### src/rtl/codec_sequencer.sv
// codec_sequencer
// Drives one encoder and one decoder through a start/done handshake for each
// K-bit word: encode, apply the channel error mask to the codeword, decode,
// then compare the decoded word with the original and report the result.
// A bounded wait on each done signal turns a stuck codec into a reported
// timeout rather than a hang. Saturating counters track delivered and failed words.

module codec_sequencer #(
   parameter int K       = 40,
   parameter int N       = 64,
   parameter int TIMEOUT = 255,
   parameter int CNT_W   = 16
) (
   input  logic             clk,
   input  logic             reset,
   input  logic             in_valid,
   output logic             in_ready,
   input  logic [K-1:0]     in_data,
   input  logic [N-1:0]     in_mask,
   output logic             enc_start,
   output logic [K-1:0]     enc_data,
   input  logic [N-1:0]     enc_code,
   input  logic             enc_done,
   output logic             dec_start,
   output logic [N-1:0]     dec_code,
   input  logic [K-1:0]     dec_data,
   input  logic             dec_done,
   output logic             out_valid,
   input  logic             out_ready,
   output logic [K-1:0]     out_data,
   output logic             out_match,
   output logic             out_timeout,
   output logic [CNT_W-1:0] word_cnt,
   output logic [CNT_W-1:0] fail_cnt
);

   localparam int TW = (TIMEOUT < 1) ? 1 : $clog2(TIMEOUT + 1);
   localparam logic [TW-1:0]    TIMER_LAST = TW'(TIMEOUT - 1);
   localparam logic [CNT_W-1:0] CNT_MAX    = {CNT_W{1'b1}};

   typedef enum logic [2:0] {
      IDLE,
      ENC_START,
      ENC_WAIT,
      DEC_START,
      DEC_WAIT,
      RESULT
   } state_t;

   state_t        state;
   state_t        state_next;
   logic [N-1:0]  mask_q;
   logic [TW-1:0] timer;

   logic accept;
   logic enc_capture;
   logic dec_capture;
   logic abort;
   logic timer_clear;
   logic timer_inc;
   logic result_take;

   // State register; reset wins over any state, including the wait states.
   always_ff @(posedge clk) begin
      if (!reset) begin
         state <= IDLE;
      end else begin
         state <= state_next;
      end
   end

   // Next-state decode plus the handshake outputs and datapath strobes for the current state.
   always_comb begin
      state_next  = state;
      in_ready    = 1'b0;
      enc_start   = 1'b0;
      dec_start   = 1'b0;
      out_valid   = 1'b0;
      accept      = 1'b0;
      enc_capture = 1'b0;
      dec_capture = 1'b0;
      abort       = 1'b0;
      timer_clear = 1'b0;
      timer_inc   = 1'b0;
      result_take = 1'b0;
      case (state)
         IDLE: begin
            in_ready = 1'b1;
            if (in_valid) begin
               accept     = 1'b1;
               state_next = ENC_START;
            end
         end
         ENC_START: begin
            enc_start   = 1'b1;
            timer_clear = 1'b1;
            state_next  = ENC_WAIT;
         end
         ENC_WAIT: begin
            if (enc_done) begin
               enc_capture = 1'b1;
               state_next  = DEC_START;
            end else begin
               timer_inc = 1'b1;
               if (timer == TIMER_LAST) begin
                  abort      = 1'b1;
                  state_next = RESULT;
               end
            end
         end
         DEC_START: begin
            dec_start   = 1'b1;
            timer_clear = 1'b1;
            state_next  = DEC_WAIT;
         end
         DEC_WAIT: begin
            if (dec_done) begin
               dec_capture = 1'b1;
               state_next  = RESULT;
            end else begin
               timer_inc = 1'b1;
               if (timer == TIMER_LAST) begin
                  abort      = 1'b1;
                  state_next = RESULT;
               end
            end
         end
         RESULT: begin
            out_valid = 1'b1;
            if (out_ready) begin
               result_take = 1'b1;
               state_next  = IDLE;
            end
         end
         default: begin
            state_next = IDLE;
         end
      endcase
   end

   // Word, mask, codeword and result capture; the timer counts cycles spent in a wait state.
   always_ff @(posedge clk) begin
      if (!reset) begin
         enc_data    <= '0;
         mask_q      <= '0;
         dec_code    <= '0;
         out_data    <= '0;
         out_match   <= 1'b0;
         out_timeout <= 1'b0;
         timer       <= '0;
      end else begin
         if (accept) begin
            enc_data    <= in_data;
            mask_q      <= in_mask;
            out_data    <= '0;
            out_match   <= 1'b0;
            out_timeout <= 1'b0;
         end
         if (timer_clear) begin
            timer <= '0;
         end else if (timer_inc) begin
            timer <= timer + TW'(1);
         end
         if (enc_capture) begin
            dec_code <= enc_code ^ mask_q;
         end
         if (dec_capture) begin
            out_data    <= dec_data;
            out_match   <= (dec_data == enc_data);
            out_timeout <= 1'b0;
         end
         if (abort) begin
            out_data    <= '0;
            out_match   <= 1'b0;
            out_timeout <= 1'b1;
         end
      end
   end

   // Saturating statistics, updated only on the edge where the result is handed off.
   always_ff @(posedge clk) begin
      if (!reset) begin
         word_cnt <= '0;
         fail_cnt <= '0;
      end else if (result_take) begin
         if (word_cnt != CNT_MAX) begin
            word_cnt <= word_cnt + CNT_W'(1);
         end
         if (!out_match && (fail_cnt != CNT_MAX)) begin
            fail_cnt <= fail_cnt + CNT_W'(1);
         end
      end
   end

endmodule

### config.mk
export PLATFORM = ihp-sg13g2
export DESIGN_NAME = codec_sequencer
export DESIGN_NICKNAME = d
export VERILOG_FILES = /design/src/rtl/codec_sequencer.sv
export SDC_FILE = /design/constraint.sdc
export NUM_CORES = 1
export LEC_CHECK = 0
export BUFFER_PORTS_ARGS = -buffer_cell sg13g2_buf_4
export CORE_UTILIZATION = 54
export CTS_BUF_LIST = sg13g2_buf_8
export CTS_CLUSTER_DIAMETER = 100
export CTS_CLUSTER_SIZE = 6
export DETAILED_ROUTE_END_ITERATION = 6
export GPL_TIMING_DRIVEN = 0
export MAX_ROUTING_LAYER = Metal4
export PLACE_DENSITY = 0.84
export SYNTH_ARGS = -nofsm -noshare
export SYNTH_HDL_FRONTEND = slang
export SYNTH_SLANG_ARGS = --single-unit
### constraint.sdc
create_clock -name clk -period 1.55 [get_ports clk]
set_clock_uncertainty 0.15 [all_clocks]
set_input_delay 0.3875 -clock clk [delete_from_list [all_inputs] [get_ports clk]]
set_output_delay 0.3875 -clock clk [all_outputs]
set_load 0.005 [all_outputs]
### ihp-sg13g2_excerpts/config.mk
# Excerpt of ihp-sg13g2/config.mk
# The design's config.mk overrides what is set with ?=.
export DONT_USE_CELLS += \
sg13g2_lgcp_1 \
sg13g2_sighold \
sg13g2_slgcp_1 \
sg13g2_dfrbp_2
export IO_PLACER_V ?= Metal2
export IO_PLACER_H ?= Metal3
export MIN_ROUTING_LAYER    ?= Metal2
export MAX_ROUTING_LAYER    ?= Metal5
### ihp-sg13g2_excerpts/tech.lef
# Excerpt of ihp-sg13g2/lef/sg13g2_tech.lef
LAYER Metal2
  TYPE ROUTING ;
  DIRECTION VERTICAL ;
  PITCH 0.48 ;
  WIDTH 0.20 ;
END Metal2
LAYER Metal3
  TYPE ROUTING ;
  DIRECTION HORIZONTAL ;
  PITCH 0.42 ;
  WIDTH 0.20 ;
END Metal3
LAYER Metal4
  TYPE ROUTING ;
  DIRECTION VERTICAL ;
  PITCH 0.48 ;
  WIDTH 0.20 ;
END Metal4
LAYER Metal5
  TYPE ROUTING ;
  DIRECTION HORIZONTAL ;
  PITCH 0.42 ;
  WIDTH 0.20 ;
END Metal5
# Excerpt of ihp-sg13g2/lef/sg13g2_stdcell.lef
SITE CoreSite
  CLASS CORE ;
  SIZE 0.48 BY 3.78 ;
END CoreSite
### ihp-sg13g2_excerpts/setRC.tcl
# Excerpt of ihp-sg13g2/setRC.tcl
# Resistance in kohm and capacitance in pF, per um of wire. Final timing uses extracted values instead.
set_layer_rc -layer Metal2 -resistance 2.53519E-03 -capacitance 1.69121E-04
set_layer_rc -layer Metal3 -resistance 1.54329E-03 -capacitance 1.82832E-04
set_layer_rc -layer Metal4 -resistance 6.31424E-04 -capacitance 1.66454E-04
set_layer_rc -layer Metal5 -resistance 6.84051E-04 -capacitance 8.57431E-05
set_wire_rc -signal -resistance 2.07259E-03 -capacitance 1.73072E-04
set_wire_rc -clock -resistance 2.48603E-03 -capacitance 1.44812E-04
### ihp-sg13g2_excerpts/cells.lib
/* An excerpt, not the whole library; the values are those that the flow read. It holds, for a
   selection of cell families, the type with the most instances after synthesis (run 1). Some cells
   of the worst setup path after synthesis (run 1) are included. Some of that path's arcs have their
   delay table, with only the index points near the path's slews and loads. Of an arc's conditions,
   only those that set its delay on the path are kept. Everything else is left out. */
/* ihp-sg13g2/lib/sg13g2_stdcell_typ_1p20V_25C.lib */
library (sg13g2_stdcell_typ_1p20V_25C) {
  delay_model : table_lookup;
  capacitive_load_unit (1,pf);
  leakage_power_unit : "1pW";
  time_unit : "1ns";
  voltage_unit : "1V";
  nom_temperature : 25;
  nom_voltage : 1.2;
  operating_conditions (sg13g2_stdcell_typ_1p20V_25C) {
    process : 1;
    temperature : 25;
    voltage : 1.2;
  }
  lu_table_template (TIMING_DELAY_7x7ds1) {
    variable_1 : input_net_transition;
    variable_2 : total_output_net_capacitance;
  }
  cell (sg13g2_a21o_2) {
    area : 14.5152;
    pin (X) {
      direction : "output";
      function : "((A1*A2)+B1)";
      max_capacitance : 0.6;
      timing () {
        related_pin : "A2";
        timing_sense : positive_unate;
        timing_type : combinational;
        when : "!B1";
        cell_rise (TIMING_DELAY_7x7ds1) {
          index_1 ("0.0186, 0.0966, 0.174");
          index_2 ("0.001, 0.0468");
          values ( \
            "0.0900747, 0.167416", \
            "0.124156, 0.202096", \
            "0.149722, 0.229063" \
          );
        }
      }
    }
    pin (A1) {
      direction : "input";
      capacitance : 0.00289873;
    }
    pin (A2) {
      direction : "input";
      capacitance : 0.00289238;
    }
    pin (B1) {
      direction : "input";
      capacitance : 0.00274853;
    }
  }
  cell (sg13g2_a21oi_1) {
    area : 9.072;
    cell_leakage_power : 114.477;
    pin (Y) {
      direction : "output";
      function : "!((A1*A2)+B1)";
      max_capacitance : 0.3;
    }
    pin (A1) {
      direction : "input";
      capacitance : 0.00301392;
    }
    pin (A2) {
      direction : "input";
      capacitance : 0.00304949;
    }
    pin (B1) {
      direction : "input";
      capacitance : 0.00287829;
    }
  }
  cell (sg13g2_and3_1) {
    area : 12.7008;
    pin (X) {
      direction : "output";
      function : "(A*B*C)";
      max_capacitance : 0.3;
      timing () {
        related_pin : "C";
        timing_sense : positive_unate;
        timing_type : combinational;
        cell_rise (TIMING_DELAY_7x7ds1) {
          index_1 ("0.0186, 0.0966");
          index_2 ("0.001, 0.0234");
          values ( \
            "0.102966, 0.178324", \
            "0.132, 0.208011" \
          );
        }
      }
    }
    pin (A) {
      direction : "input";
      capacitance : 0.00253572;
    }
    pin (B) {
      direction : "input";
      capacitance : 0.00251441;
    }
    pin (C) {
      direction : "input";
      capacitance : 0.00252248;
    }
  }
  cell (sg13g2_buf_8) {
    area : 23.5872;
    pin (X) {
      direction : "output";
      function : "A";
      max_capacitance : 2.4;
      timing () {
        related_pin : "A";
        timing_sense : positive_unate;
        timing_type : combinational;
        cell_rise (TIMING_DELAY_7x7ds1) {
          index_1 ("0.0186, 0.0966");
          index_2 ("0.001, 0.1872");
          values ( \
            "0.0558704, 0.128711", \
            "0.0936785, 0.167695" \
          );
        }
      }
    }
    pin (A) {
      direction : "input";
      capacitance : 0.00856578;
    }
  }
  cell (sg13g2_dfrbpq_1) {
    area : 48.9888;
    cell_leakage_power : 510.516;
    pin (Q) {
      direction : "output";
      function : "IQ";
      max_capacitance : 0.3;
    }
    pin (CLK) {
      direction : "input";
      capacitance : 0.00276968;
    }
    pin (D) {
      direction : "input";
      capacitance : 0.00141962;
    }
    pin (RESET_B) {
      direction : "input";
      capacitance : 0.00508666;
    }
    ff (IQ,IQN) {
      clear : "RESET_B'";
      clocked_on : "CLK";
      next_state : "D";
    }
  }
  cell (sg13g2_nand2_1) {
    area : 7.2576;
    cell_leakage_power : 81.2456;
    pin (Y) {
      direction : "output";
      function : "!(A*B)";
      max_capacitance : 0.3;
    }
    pin (A) {
      direction : "input";
      capacitance : 0.00288593;
    }
    pin (B) {
      direction : "input";
      capacitance : 0.00297812;
    }
  }
  cell (sg13g2_nand2b_1) {
    area : 9.072;
    pin (Y) {
      direction : "output";
      function : "!(!A_N*B)";
      max_capacitance : 0.3;
      timing () {
        related_pin : "B";
        timing_sense : negative_unate;
        timing_type : combinational;
        cell_fall (TIMING_DELAY_7x7ds1) {
          index_1 ("0.0186, 0.0966");
          index_2 ("0.001, 0.0234, 0.039");
          values ( \
            "0.0378554, 0.132506, 0.196462", \
            "0.0611691, 0.167966, 0.232847" \
          );
        }
      }
    }
    pin (A_N) {
      direction : "input";
      capacitance : 0.00224218;
    }
    pin (B) {
      direction : "input";
      capacitance : 0.00302537;
    }
  }
  cell (sg13g2_nor4_2) {
    area : 21.7728;
    pin (Y) {
      direction : "output";
      function : "!(A+B+C+D)";
      max_capacitance : 0.6;
      timing () {
        related_pin : "B";
        timing_sense : negative_unate;
        timing_type : combinational;
        cell_rise (TIMING_DELAY_7x7ds1) {
          index_1 ("0.0186, 0.0966, 0.174");
          index_2 ("0.001, 0.0468");
          values ( \
            "0.106402, 0.381209", \
            "0.131772, 0.407908", \
            "0.148284, 0.429142" \
          );
        }
      }
    }
    pin (A) {
      direction : "input";
      capacitance : 0.00575888;
    }
    pin (B) {
      direction : "input";
      capacitance : 0.00571716;
    }
    pin (C) {
      direction : "input";
      capacitance : 0.00567206;
    }
    pin (D) {
      direction : "input";
      capacitance : 0.00553397;
    }
  }
  cell (sg13g2_xnor2_1) {
    area : 14.5152;
    cell_leakage_power : 194.767;
    pin (Y) {
      direction : "output";
      function : "!(A^B)";
      max_capacitance : 0.3;
    }
    pin (A) {
      direction : "input";
      capacitance : 0.00562179;
    }
    pin (B) {
      direction : "input";
      capacitance : 0.00508831;
    }
  }
}
# --- Word level (Yosys, flattened, before mapping) ---
# Cells that the tools add are included.
word_totals:
  inputBits: 214
  reg_bits: 253
  rom_bits: 0
  n_memories: 0
  latchBits: 0
  output_inout_bits: 182
  mem_bits_rw: 0
op_classes:
  n_div: 0
  n_mul: 0
  bitwise_logic: 2
  n_addsub: 3
  n_eq_ne: 11
  mux: 32
  shifts: 0
  n_lt_le_gt_ge: 0
  reduce_logical: 11
op_table:
  columns: ["cell", "count"]
  rows:
  - ["$mux W40", 2]
  - ["$xor A64 B64 Y64", 1]
  - ["$eq A40 B40 Y1", 1]
  - ["$add A16 B1 Y16 const B", 2]
  - ["$ne A16 B16 Y1 const B", 2]
  - ["$mux W1", 22]
  - ["$pmux W3 S6", 1]
  - ["$mux W3", 5]
  - ["$add A8 B1 Y8 const B", 1]
  - ["$eq A8 B8 Y1 const B", 1]
  - ["$eq A3 B2 Y1 const B", 2]
  - ["$eq A3 B3 Y1 const B", 2]
  - ["$reduce_and A2 Y1", 3]
  - ["$reduce_or A2 Y1", 3]
  - ["$ne A2 B2 Y1 const B", 2]
  - ["$pmux W1 S2", 2]
  - ["$eq A3 B1 Y1 const B", 1]
  - ["$logic_not A3 Y1", 1]
  - ["$reduce_bool A3 Y1", 1]
  - ["$reduce_bool A2 Y1", 1]
  - ["$logic_and A1 B1 Y1", 1]
  - ["$logic_not A1 Y1", 1]
  - ["$not A1 Y1", 1]

# --- Longest topological paths before layout ---
# Gate-level depths: netlist (run 1).
logic_depth:
  word_depth: 5
  ltp_mapped: 9
  ltp_nobuf: 5

# --- Least setup slack after synthesis (run 1) ---
# Ideal clock, no wire load.
synth_timing:
  path_type: "input to register"
  start: "in out_ready"
  end: "reg fail_cnt[14]"
  slack_ps: 78
  arrival_ps: 1203
  stages: 6
  t_required_ps: 1281
  cell_sequence: "nand2b_1 nor4_2 and4_1 buf_8 a21o_2 and3_1"
synth_between:
  elab_chain_len: 3
synth_rtl:
  columns: ["item", "line_no", "text"]
  rows:
  - ["start, declared", "29", "input logic out_ready,"]
  - ["$mux W1", "130", "if (out_ready) begin"]
  - ["$mux W1", "86", "case (state)"]
  - ["$reduce_and A2 Y1 (no source line)", null, null]
  - ["end signal, assigned", "190", "fail_cnt <= fail_cnt + CNT_W'(1);"]
  - ["end, declared", "34", "output logic [CNT_W-1:0] fail_cnt"]
# No other way between the ends.
# A chain may end at the register's enable or synchronous reset.

# --- Worst setup path in the final report (run 1) ---
layout_timing:
  start: "reg state[1]"
  end: "out out_valid"
layout_between:
  elab_chain_len: 2
layout_rtl:
  columns: ["item", "line_no", "text"]
  rows:
  - ["start, declared", "50", "state_t state;"]
  - ["start signal, assigned", "68", "state <= state_next;"]
  - ["$eq A3 B3 Y1", "86", null]
  - ["$mux W1", "86", null]
  - ["end, declared", "28", "output logic out_valid,"]
# No other way between the ends.

# --- Cells and area after synthesis (run 1), for the excerpt's cell types ---
synth_cell_usage:
  columns: ["lib_cell", "count", "total_area_um2"]
  rows:
  - ["dfrbpq_1", 253, 12394.2]
  - ["nand2_1", 226, 1640.2]
  - ["a21oi_1", 158, 1433.4]
  - ["xnor2_1", 118, 1712.8]
  - ["nand2b_1", 6, 54.4]
  - ["and3_1", 5, 63.5]
  - ["nor4_2", 2, 43.5]
  - ["buf_8", 1, 23.6]
  - ["a21o_2", 1, 14.5]
  - ["types not in the excerpt (24)", 547, 4740.9]
  - ["total", 1317, 22121.1]

# --- Slew, load and delay along the worst setup path after synthesis (run 1) ---
# Ideal clock, no wire load.
synth_path_start:
  path_type: "input to register"
  input_arrival_ns: 0.3875
synth_path_arcs:
  columns: ["lib_cell", "arc", "edge_in_out", "input_slew_ns", "fanout", "load_cap_pF", "cell_delay_ns", "t_out_ns"]
  rows:
  - ["nand2b_1", "B -> Y", "rise -> fall", 0.0000, 3, 0.0116, 0.0758, 0.4633]
  - ["nor4_2", "B -> Y", "fall -> rise", 0.0803, 6, 0.0176, 0.2265, 0.6897]
  - ["and4_1", "D -> X", "rise -> rise", 0.2187, 1, 0.0087, 0.2265, 0.9162]
  - ["buf_8", "A -> X", "rise -> rise", 0.0624, 6, 0.0187, 0.0841, 1.0003]
  - ["a21o_2", "A2 -> X", "rise -> rise", 0.0249, 1, 0.0026, 0.0955, 1.0958]
  - ["and3_1", "C -> X", "rise -> rise", 0.0261, 1, 0.0014, 0.1071, 1.2030]
synth_capture:
  arrival_ns: 1.2030
  t_required_ns: 1.2814
  slack_ns: 0.0784

==> flow_metrics.tcl, run 1 <==
set metrics [dict create \
    status "finished, final reports clean" \
    htreeDepth 3 \
    cts_tree "built" \
    r2r_start "state[1]$_SDFFE_PN0P_" \
    rr_endpoint "word_cnt[11]$_SDFFE_PN0P_" \
    worstSetupStartpointType "register" \
    tapCellCount 0 \
    grt_start_max_net_pins 9 \
    synth_seq_area_share_pct 56.03 \
    crit_fanout 8 \
    path_class "reg -> out" \
    dpl_cell_area_um2 30320 \
    placedCellCount 2052 \
    antenna_cells 0 \
    dr.first_iter.drc_count 884 \
    ys_warn_count 1 \
    critPathArrivalTime_ns 0.98 \
    synth_cells 1317 \
    stdcell_area_um2 32740 \
    cp.required_ns 1.01 \
    dp_hpwl_mm 51.55 \
    die_x_um 237.4 \
    path_clk_slew_ns 0.03 \
    layout.cells.non_filler 2132 \
    core_region_area_um2 40480 \
    num_rows 53 \
    worstHoldStart "dec_data[4]" \
    wl_per_cell_um 29.84 \
    synth.area.top_cells "dfrbpq_1 (56%), xnor2_1 (7.7%), nand2_1 (7.4%), nand3_1 (6.6%), a21oi_1 (6.5%)" \
    synth.avg_cell_area_um2 16.80 \
    firstDrtPassIters 5 \
    grtUsageTotal_pct 20.05 \
    r2r_cells 8 \
    ys_ff_latch 253 \
    cts_root_buf "buf_8" \
    p_sw_mw 3.400 \
    crit_slowest_cell "dfrbpq_1" \
    dp_worst_setup_slack_ns -0.6706 \
    min_period_ns 1.518 \
    grt_remaining_overflow 0 \
    drc 0 \
    p_leak_nw 763.4 \
    vias_per_cell 5.611 \
    io_buffers 394 \
    end_kind "output port" \
    ant_nets 0 \
    ios 396 \
    cts-buffers-inserted 52 \
    initial_core_util_pct 54.64 \
    swShare_pct 19.99 \
    comb_power_share_pct 16.4 \
    slowest_delay_ns 0.18 \
    die_h_um 237.4 \
    power.internal_mw 13.61 \
    dieArea_um2 56360 \
    wirelength_mm 63.61 \
    clk_path_buf_depth 3 \
    final_nets 2341 \
    antenna_found_initial 0 \
    fillers 1564 \
    finalHoldViolCount 0 \
    worstPathCellList "buf_8 -> nand3b_1 -> buf_4 -> buf_16 -> inv_2 -> buf_8" \
    num_vias 11960 \
    ys_types 33 \
    peakVddDrop_v 0.01648 \
    holdWs_ns 0.1217 \
    grt_pass1_vias 12240 \
    worst_pin_slew_ns 0.3820 \
    final_layout_size_suffix_gt1_share_pct 26.55 \
    ff2ff_setup_slack_ns 0.04 \
    cp_top_family "buffers and inverters" \
    fin_util_pct 80.86 \
    setup_tns_ns 0 \
    sequentialPowerShare_pct 57.0 \
    setup_viol 0 \
    worst_slack_ns 0.03233 \
    cts.sinks 253 \
    period_share_pct 97.91 \
    drv_fanout 0 \
    regArea_um2 12390 \
    multi_input_area_um2 8923 \
    total_power_mw 17.01 \
    min_path_type "in -> reg" \
    whs_path_depth 3 \
    clock_latency_ns 0.29 \
    slew_viol_final 0 \
    yosysTopAreaCellShare_pct 56.03 \
    yosysTopAreaCell "dfrbpq_1" \
    ys.flop_type "dfrbpq_1" \
    maxCapViolCount 0 \
    power.share.clock_pct 26.6 \
    syn_to_final_growth_pct 47.98 \
    cp_num_buf_inv 5 \
    cp_common_cell "buf_8" \
    timing.fmax_mhz 658.9 \
    routabilityCongestion 0.8010 \
    p_per_area_nw_per_um2 519.6 \
    netlist_area_um2 22120 \
    max-slew-margin-rel_pct 84.76 \
    min_delay_worst_endpoint "out_data[4]$_SDFFE_PP0P_" \
    rsz0062_at_grt "yes" \
    ctsHoldBuffers 0 \
    grt_pass1_wl_mm 92.60 \
]
[cells in the final DEF, fill, tap and decap left out, types with 2 or more instances in the layout]
cell,synthesis,final
a21oi_2,0,5
or2_1,3,3
nor4_1,10,7
nand3_1,162,162
nand3b_1,3,3
nand2b_1,6,5
and4_1,2,2
buf_4,4,407
nand4_1,16,16
nand2_1,226,221
buf_2,10,34
tiehi,1,253
dfrbpq_1,253,253
buf_16,0,3
or4_1,3,3
a21o_2,1,2
o21ai_1,72,72
nor2_2,0,3
a221oi_1,2,2
nor4_2,2,5
a22oi_1,3,3
and3_1,5,5
xor2_1,8,8
inv_1,16,15
buf_8,1,93
nor3_1,14,13
xnor2_1,118,118
and2_1,10,9
inv_2,0,2
or3_1,2,2
nor2b_1,7,6
a21oi_1,158,153
nor2_1,106,103
buf_1,89,128
nand2_2,0,5
nor2b_2,1,2
nor3_2,1,2
[state kept, by name, indices dropped and copies added (netlist names)]
name and count:
out_timeout 1, enc_data 40, dec_code 64, timer 8
out_data 40, out_match 1, fail_cnt 16, mask_q 64
state 3, word_cnt 16
[power groups by stage]
stage	logic [mW]	registers [mW]	clock network (mW)
2_1_floorplan	1.08	9.70	0
3_5_place_dp	2.30	9.77	0
4_1_cts	2.54	9.69	4.51
3_3_place_gp	2.09	9.75	0
5_1_grt	3.01	9.72	4.77
6_report	2.78	9.70	4.53
[what timing repair did]
| item | 4_1_cts | 5_1_grt |
|---|---|---|
| pin swaps | 4 | 7 |
| endpoints found under the setup margin | 223 | 163 |
| gates resized for setup | 96 | 72 |
| setup buffers | 14 | 11 |
[worst max-delay path by stage]
| stage | cells after the start | end | startpoint | slack [ns] |
|---|---|---|---|---|
| 3_3_place_gp | 8 | dec_code[62]$_SDFFE_PN0P_ | enc_done | -0.36 |
| 2_1_floorplan | 6 | fail_cnt[14]$_SDFFE_PN0P_ | out_ready | 0.08 |
| 5_1_grt | 6 | in_ready | state[1]$_SDFFE_PN0P_ | -0.02 |
| 4_1_cts | 6 | dec_start | state[0]$_SDFFE_PN0P_ | -0.006 |
| 6_report | 6 | out_valid | state[1]$_SDFFE_PN0P_ | 0.03 |
| 3_5_place_dp | 10 | dec_code[1]$_SDFFE_PN0P_ | enc_done | -0.67 |
[layout make-up]
cell class / count / share of cell area [%]
tie: 253 / 5.609
sequential: 253 / 37.86
timing repair buffer: 508 / 21.75
inverter: 16 / 0.2771
buffer: 100 / 3.087
multi-input combinational: 943 / 27.26
clock buffer: 57 / 4.107
clock inverter: 2 / 0.04988
[per-layer routing]
metal | global-route usage, % | wire, um | part of all wire, % | vias to the layer above
Metal5 | - | 0 | 0 | -
Metal4 | 0.6027 | 2569 | 4.0 | 0
Metal3 | 22.60 | 27990 | 44 | 315
Metal2 | 36.30 | 33050 | 52 | 5625
Metal1 | - | - | - | 6023
[worst min-delay path: stages]
cell	delay (ns)
buf_4	0.06
nand2_1	0.03
a21oi_1	0.05
[cells by family (layout without fill, tap and decap cells)]
kind of cell	after synthesis	after routing	share of synthesized area, %
buf+inv	120	683	4.093
compound gates	238	238	9.891
flops	253	253	56.03
xor+xnor	126	126	8.268
other cells	1	253	0.03281
simple gates	579	579	21.69
[synthesized netlist by cell type, types with 8 or more instances]
cell type	number
xnor2_1	118
buf_2	10
nor2_1	106
a21oi_1	158
xor2_1	8
o21ai_1	72
nor4_1	10
nor3_1	14
nand3_1	162
inv_1	16
dfrbpq_1	253
buf_1	89
nand2_1	226
and2_1	10
nand4_1	16
Note: power is estimated with default switching activity, not from simulation.
==> run 2: changes to the inputs <==
--- a/config.mk
+++ b/config.mk
@@ -5,7 +5,7 @@
 export SDC_FILE = /design/constraint.sdc
 export NUM_CORES = 1
 export LEC_CHECK = 0
-export BUFFER_PORTS_ARGS = -buffer_cell sg13g2_buf_4
+export BUFFER_PORTS_ARGS = -buffer_cell sg13g2_buf_1
 export CORE_UTILIZATION = 54
 export CTS_BUF_LIST = sg13g2_buf_8
 export CTS_CLUSTER_DIAMETER = 100
==> run 2 against run 1 <==
  * Combinational power down 14%
  * Sequential share of layout area up 3.8 points
  * Utilization down 7.3 points
  * Non-clock buffer count down 4
  * Total power down 2.3%
  * Final cell count down 0.19%
  * Largest cell class unchanged
  * Global-route usage down 0.60 points
  * Cell area down 9.1%
  * Routed wire length down 2.0%
==> flow_metrics.tcl, run 2 (synthesized netlist as in run 1, its figures left out) <==
set metrics [dict create \
    path_clk_slew_ns 0.03 \
    crit_slowest_cell "dfrbpq_2" \
    grt_pass1_wl_mm 90.45 \
    syn_to_final_growth_pct 34.59 \
    power.share.clock_pct 27.2 \
    num_vias 11940 \
    ios 396 \
    initial_core_util_pct 54.64 \
    finalHoldViolCount 0 \
    ff2ff_setup_slack_ns 0.01 \
    htreeDepth 3 \
    antenna_cells 0 \
    worstSetupStartpointType "register" \
    p_leak_nw 849.7 \
    core_region_area_um2 40480 \
    max-slew-margin-rel_pct 81.94 \
    timing.fmax_mhz 651.1 \
    setup_viol 0 \
    maxCapViolCount 0 \
    sequentialPowerShare_pct 58.3 \
    dp_hpwl_mm 50.63 \
    dieArea_um2 56360 \
    worst_slack_ns 0.01404 \
    slew_viol_final 0 \
    die_h_um 237.4 \
    grtUsageTotal_pct 19.46 \
    final_common_cell "buf_1" \
    swShare_pct 20.31 \
    cts-buffers-inserted 52 \
    ant_nets 0 \
    cts_tree "built" \
    p_sw_mw 3.374 \
    grt_start_max_net_pins 9 \
    wl_per_cell_um 29.31 \
    die_x_um 237.4 \
    wirelength_mm 62.37 \
    drv_fanout 0 \
    dp_worst_setup_slack_ns -0.6825 \
    path_class "reg -> reg" \
    critPathArrivalTime_ns 1.52 \
    clk_path_buf_depth 3 \
    p_per_area_nw_per_um2 558.0 \
    cp_num_buf_inv 4 \
    total_power_mw 16.61 \
    routabilityCongestion 0.7912 \
    crit_fanout 8 \
    final_layout_size_suffix_gt1_share_pct 8.271 \
    grt_remaining_overflow 0 \
    final_nets 2337 \
    period_share_pct 99.09 \
    rr_endpoint "fail_cnt[12]$_SDFFE_PN0P_" \
    cp-endpoint "fail_cnt[12]$_SDFFE_PN0P_" \
    multi_input_area_um2 8961 \
    cts.sinks 253 \
    worst_pin_slew_ns 0.4529 \
    min_period_ns 1.536 \
    slowest_delay_ns 0.19 \
    dr.first_iter.drc_count 953 \
    rsz0062_at_grt "yes" \
    drc 0 \
    vias_per_cell 5.610 \
    cp_top_family "simple AND/OR/NAND/NOR gates" \
    num_rows 53 \
    peakVddDrop_v 0.009878 \
    critPathLaunch "state[1]$_SDFFE_PN0P_" \
    worstPathCellList "buf_8 -> nand3b_1 -> buf_4 -> buf_16 -> nor4_2 -> buf_1 -> and2_1 -> nand3_1 -> a221oi_1" \
    r2r_start "state[1]$_SDFFE_PN0P_" \
    fillers 1792 \
    largestRegisters "dec_code: 64 flops, mask_q: 64 flops" \
    cts_root_buf "buf_8" \
    r2r_cells 9 \
    power.internal_mw 13.24 \
    min_path_type "in -> reg" \
    final_cell_mix "buf_1 (523), tiehi (253), dfrbpq_1 (251)" \
    tapCellCount 0 \
    io_buffers 394 \
    status "finished, final reports clean" \
    end_kind "register" \
    regArea_um2 12400 \
    antenna_found_initial 0 \
    firstDrtPassIters 5 \
    cp.depth 9 \
    clock_latency_ns 0.29 \
    cp.required_ns 1.54 \
    grt_pass1_vias 12110 \
    comb_power_share_pct 14.5 \
]
[run 2: cell types whose count changed in the layout (fill, tap and decap cells not counted), sizes merged]
| cell | before | now |
|---|---|---|
| buf | 665 | 661 |
[run 2: per-layer routing]
| layer | wire length [um] | share of wire, % | vias to the layer above | global-route usage (%) |
|---|---|---|---|---|
| Metal1 | - | - | 6010 | - |
| Metal2 | 32030 | 51 | 5501 | 35.42 |
| Metal3 | 26910 | 43 | 427 | 21.29 |
| Metal4 | 3435 | 5.5 | 0 | 1.182 |
| Metal5 | 0 | 0 | - | - |
[run 2: metrics by stage]
stage	hold slack, ns	TNS (ns)	cell area [um2]	util, %	std cells
global route	0.08994	-0.3134	29770	73.54	2128
CTS	0.1006	-0.004026	29250	72.24	2117
floorplan	0.1358	0	23950	-	1569
global placement	0.1391	-30.90	26810	66.22	1963
finish	0.1230	0	29770	73.54	2128
detailed placement	0.1449	-84.17	27460	67.82	2052
[run 2: worst min-delay path by stage]
stage | from | to | slack, ns | depth (start not counted)
global placement | out_data[6]$_SDFFE_PP0P_ | out_data[6]$_SDFFE_PP0P_ | 0.14 | 2
floorplan | out_match$_SDFFE_PP0P_ | out_match$_SDFFE_PP0P_ | 0.14 | 2
detailed placement | out_data[35]$_SDFFE_PP0P_ | out_data[35]$_SDFFE_PP0P_ | 0.14 | 2
finish | in_data[25] | enc_data[25]$_SDFFE_PN0P_ | 0.12 | 3
global route | in_mask[26] | mask_q[26]$_SDFFE_PN0P_ | 0.09 | 3
CTS | in_mask[32] | mask_q[32]$_SDFFE_PN0P_ | 0.10 | 3
[run 2: timing repair]
action                                  in CTS  in global routing
pin swaps                                    3                 13
setup buffers                                8                 13
gates resized for setup                     94                 69
endpoints found under the hold margin        0                  0
endpoints found under the setup margin     222                176
cloned                                       0                  0
hold buffers                                 0                  0
[run 2: power groups by stage]
stage / clock network, mW / logic [mW] / registers, mW
after floorplan: 0 / 1.08 / 9.70
after global placement: 0 / 1.74 / 9.74
after detailed placement: 0 / 1.95 / 9.76
after CTS: 4.50 / 2.17 / 9.68
after global routing: 4.75 / 2.61 / 9.72
final: 4.52 / 2.40 / 9.69
[run 2: worst register-to-register path, stage by stage, from the launching register on]
cell and delay, ns:
dfrbpq_2 0.19, buf_8 0.08, nand3b_1 0.11, buf_4 0.10, buf_16 0.08, nor4_2 0.16
buf_1 0.11, and2_1 0.13, nand3_1 0.13, a221oi_1 0.16
[run 2: cell type report]
| class | count | area share, % |
|---|---|---|
| Sequential cell | 253 | 41.64 |
| Clock buffer | 57 | 4.516 |
| Inverter | 16 | 0.3047 |
| Buffer | 100 | 3.206 |
| Tie cell | 253 | 6.167 |
| Timing Repair Buffer | 504 | 14.01 |
| Clock inverter | 2 | 0.05485 |
| Multi-Input combinational cell | 943 | 30.10 |
==> run 3: changes to the inputs <==
--- a/config.mk
+++ b/config.mk
@@ -6,14 +6,16 @@
 export NUM_CORES = 1
 export LEC_CHECK = 0
 export BUFFER_PORTS_ARGS = -buffer_cell sg13g2_buf_1
-export CORE_UTILIZATION = 54
+export CELL_PAD_IN_SITES_DETAIL_PLACEMENT = 1
+export CELL_PAD_IN_SITES_GLOBAL_PLACEMENT = 1
+export CORE_UTILIZATION = 42
 export CTS_BUF_LIST = sg13g2_buf_8
 export CTS_CLUSTER_DIAMETER = 100
 export CTS_CLUSTER_SIZE = 6
 export DETAILED_ROUTE_END_ITERATION = 6
 export GPL_TIMING_DRIVEN = 0
 export MAX_ROUTING_LAYER = Metal4
-export PLACE_DENSITY = 0.84
+export PLACE_DENSITY = 0.94
 export SYNTH_ARGS = -nofsm -noshare
 export SYNTH_HDL_FRONTEND = slang
 export SYNTH_SLANG_ARGS = --single-unit
==> run 3 against run 2 <==
  * The flow now finishes with violations (setup timing)
  * Non-clock buffer count increased by 17
  * Sequential cell count unchanged
  * Worst hold slack got worse by 0.013 ns
  * Routed wire length increased by 18%
  * First-iteration DRC count decreased by 13%
  * Via count increased by 2.9%
  * Critical endpoint is now fail_cnt[0]$_SDFFE_PN0P_
==> flow_metrics.tcl, run 3 (synthesized netlist as in run 1, its figures left out) <==
set metrics [dict create \
    status "finished, violations left" \
    violations "setup timing" \
    worstPathCellList "and3_1 -> buf_1 -> nand4_1 -> buf_2 -> o21ai_1 -> buf_2 -> xnor2_1 -> nor2_1" \
    comb_power_share_pct 15.5 \
    path_class "reg -> reg" \
    num_rows 60 \
    stdcell_area_um2 30210 \
    worst_pin_slew_ns 0.3128 \
    cp.required_ns 1.55 \
    whs_path_depth 3 \
    fillers 3622 \
    drv_fanout 0 \
    fin_util_pct 58.17 \
    sequentialPowerShare_pct 57.3 \
    dr_wl_metal3_mm 30.56 \
    num_vias 12290 \
    p_leak_nw 1268 \
    die_h_um 264.5 \
    clk_path_buf_depth 3 \
    end_kind "register" \
    antenna_cells 0 \
    grtUsageTotal_pct 18.37 \
    cts_tree "built" \
    final_cell_mix "buf_1 (522), tiehi (253), dfrbpq_1 (250)" \
    power.share.clock_pct 27.2 \
    crit_fanout 8 \
    wl_metal2_mm 39.50 \
    dr.first_iter.drc_count 828 \
    tapCellCount 0 \
    swShare_pct 21.33 \
    final_layout_size_suffix_gt1_share_pct 9.930 \
    worstSetupStartpointType "register" \
    timing.fmax_mhz 641.0 \
    wirelength_mm 73.43 \
    antenna_found_initial 0 \
    initial_core_util_pct 42.60 \
    placedCellCount 2052 \
    crit_slowest_cell "dfrbpq_1" \
    grt_pass1_vias 12870 \
    ant_nets 0 \
    maxCapViolCount 0 \
    highest_layer "Metal4" \
    cts.sinks 253 \
    dpl_cell_area_um2 27460 \
    setup_viol 1 \
    cts-buffers-inserted 52 \
    r2r_cells 8 \
    finalHoldViolCount 0 \
    slew_viol_final 0 \
    p_per_area_nw_per_um2 560.6 \
    largestRegisters "dec_code: 64 flops, mask_q: 64 flops" \
    ctsHoldBuffers 0 \
    period_share_pct 100.7 \
    wl_per_cell_um 34.23 \
    ios 396 \
    final_common_cell "buf_1" \
    cts_root_buf "buf_8" \
    layout.cells.non_filler 2145 \
    drc 0 \
    max-slew-margin-rel_pct 87.52 \
    routabilityCongestion 0.7898 \
    syn_to_final_growth_pct 36.55 \
    path_clk_slew_ns 0.03 \
    power.internal_mw 13.32 \
    p_sw_mw 3.611 \
    critPathArrivalTime_ns 1.56 \
    grt_start_max_net_pins 9 \
    grt_pass1_wl_mm 104.7 \
    dieArea_um2 69960 \
    min_period_ns 1.560 \
    core_region_area_um2 51930 \
    slowest_delay_ns 0.24 \
    metal4_length_mm 3.365 \
    vias_per_cell 5.730 \
    dp_hpwl_mm 57.75 \
    final_nets 2354 \
    die_x_um 264.5 \
    peakVddDrop_v 0.009848 \
    grt_remaining_overflow 0 \
    io_buffers 394 \
    min_path_type "in -> reg" \
    total_power_mw 16.93 \
    cp_common_cell "buf_2" \
    rsz0062_at_grt "yes" \
    htreeDepth 3 \
    clock_latency_ns 0.30 \
    firstDrtPassIters 5 \
    worst_slack_ns -0.01009 \
]
-- run 3: final cells by class --
type,instances,area [um2],area share (%)
sequential,253,12400,41.05
multi-input combinational,943,9052,29.97
timing repair buffer,523,4467,14.79
tie,253,1836,6.079
clock buffer,57,1344,4.451
buffer,98,988.8,3.274
inverter,16,101.6,0.3364
clock inverter,2,16.33,0.05406
-- run 3: power by group through the flow --
stage | Combinational [mW] | Sequential (mW) | Clock [mW]
2_1_floorplan | 1.08 | 9.70 | 0
3_3_place_gp | 1.81 | 9.74 | 0
3_5_place_dp | 2.03 | 9.76 | 0
4_1_cts | 2.38 | 9.69 | 4.61
5_1_grt | 2.84 | 9.73 | 4.91
6_report | 2.62 | 9.71 | 4.61
-- run 3: worst max-delay path: cells and delay by family (launching register included) --
kind | cells | cell delay (ns)
buffers and inverters | 3 | 0.42
AND/OR/NAND/NOR | 3 | 0.41
flip-flops | 1 | 0.24
AO/OA/AOI/OAI | 1 | 0.12
XOR/XNOR | 1 | 0.08
-- run 3: timing repair --
action / 4_1_cts / 5_1_grt
pin swaps: 5 / 18
endpoints found under the setup margin: 227 / 188
setup buffers: 20 / 21
gates resized for setup: 111 / 111
-- run 3: per-stage QoR --
stage | hold slack [ns] | setup slack, ns | TNS [ns]
6_report | 0.1105 | -0.01009 | -0.01009
4_1_cts | 0.08835 | -0.04888 | -0.1194
3_3_place_gp | 0.1391 | -0.4182 | -39.88
3_5_place_dp | 0.1454 | -0.8552 | -96.63
5_1_grt | 0.08064 | -0.05625 | -0.4264
2_1_floorplan | 0.1358 | 0.07845 | 0
-- run 3: worst paths after layout --
kind / from / to / slack [ns]
worst max register to register: fail_cnt[7]$_SDFFE_PN0P_ / fail_cnt[0]$_SDFFE_PN0P_ / -0.01
worst min-delay path: in_data[30] / enc_data[30]$_SDFFE_PN0P_ / 0.11
worst min register to register: out_data[39]$_SDFFE_PP0P_ / out_data[39]$_SDFFE_PP0P_ / 0.15
worst max-delay path: fail_cnt[7]$_SDFFE_PN0P_ / fail_cnt[0]$_SDFFE_PN0P_ / -0.01
-- run 3: metal layers --
layer,GRT usage (%),up-vias
Metal1,-,6047
Metal2,34.63,5835
Metal3,19.57,408
Metal4,0.5859,0
Metal5,-,-
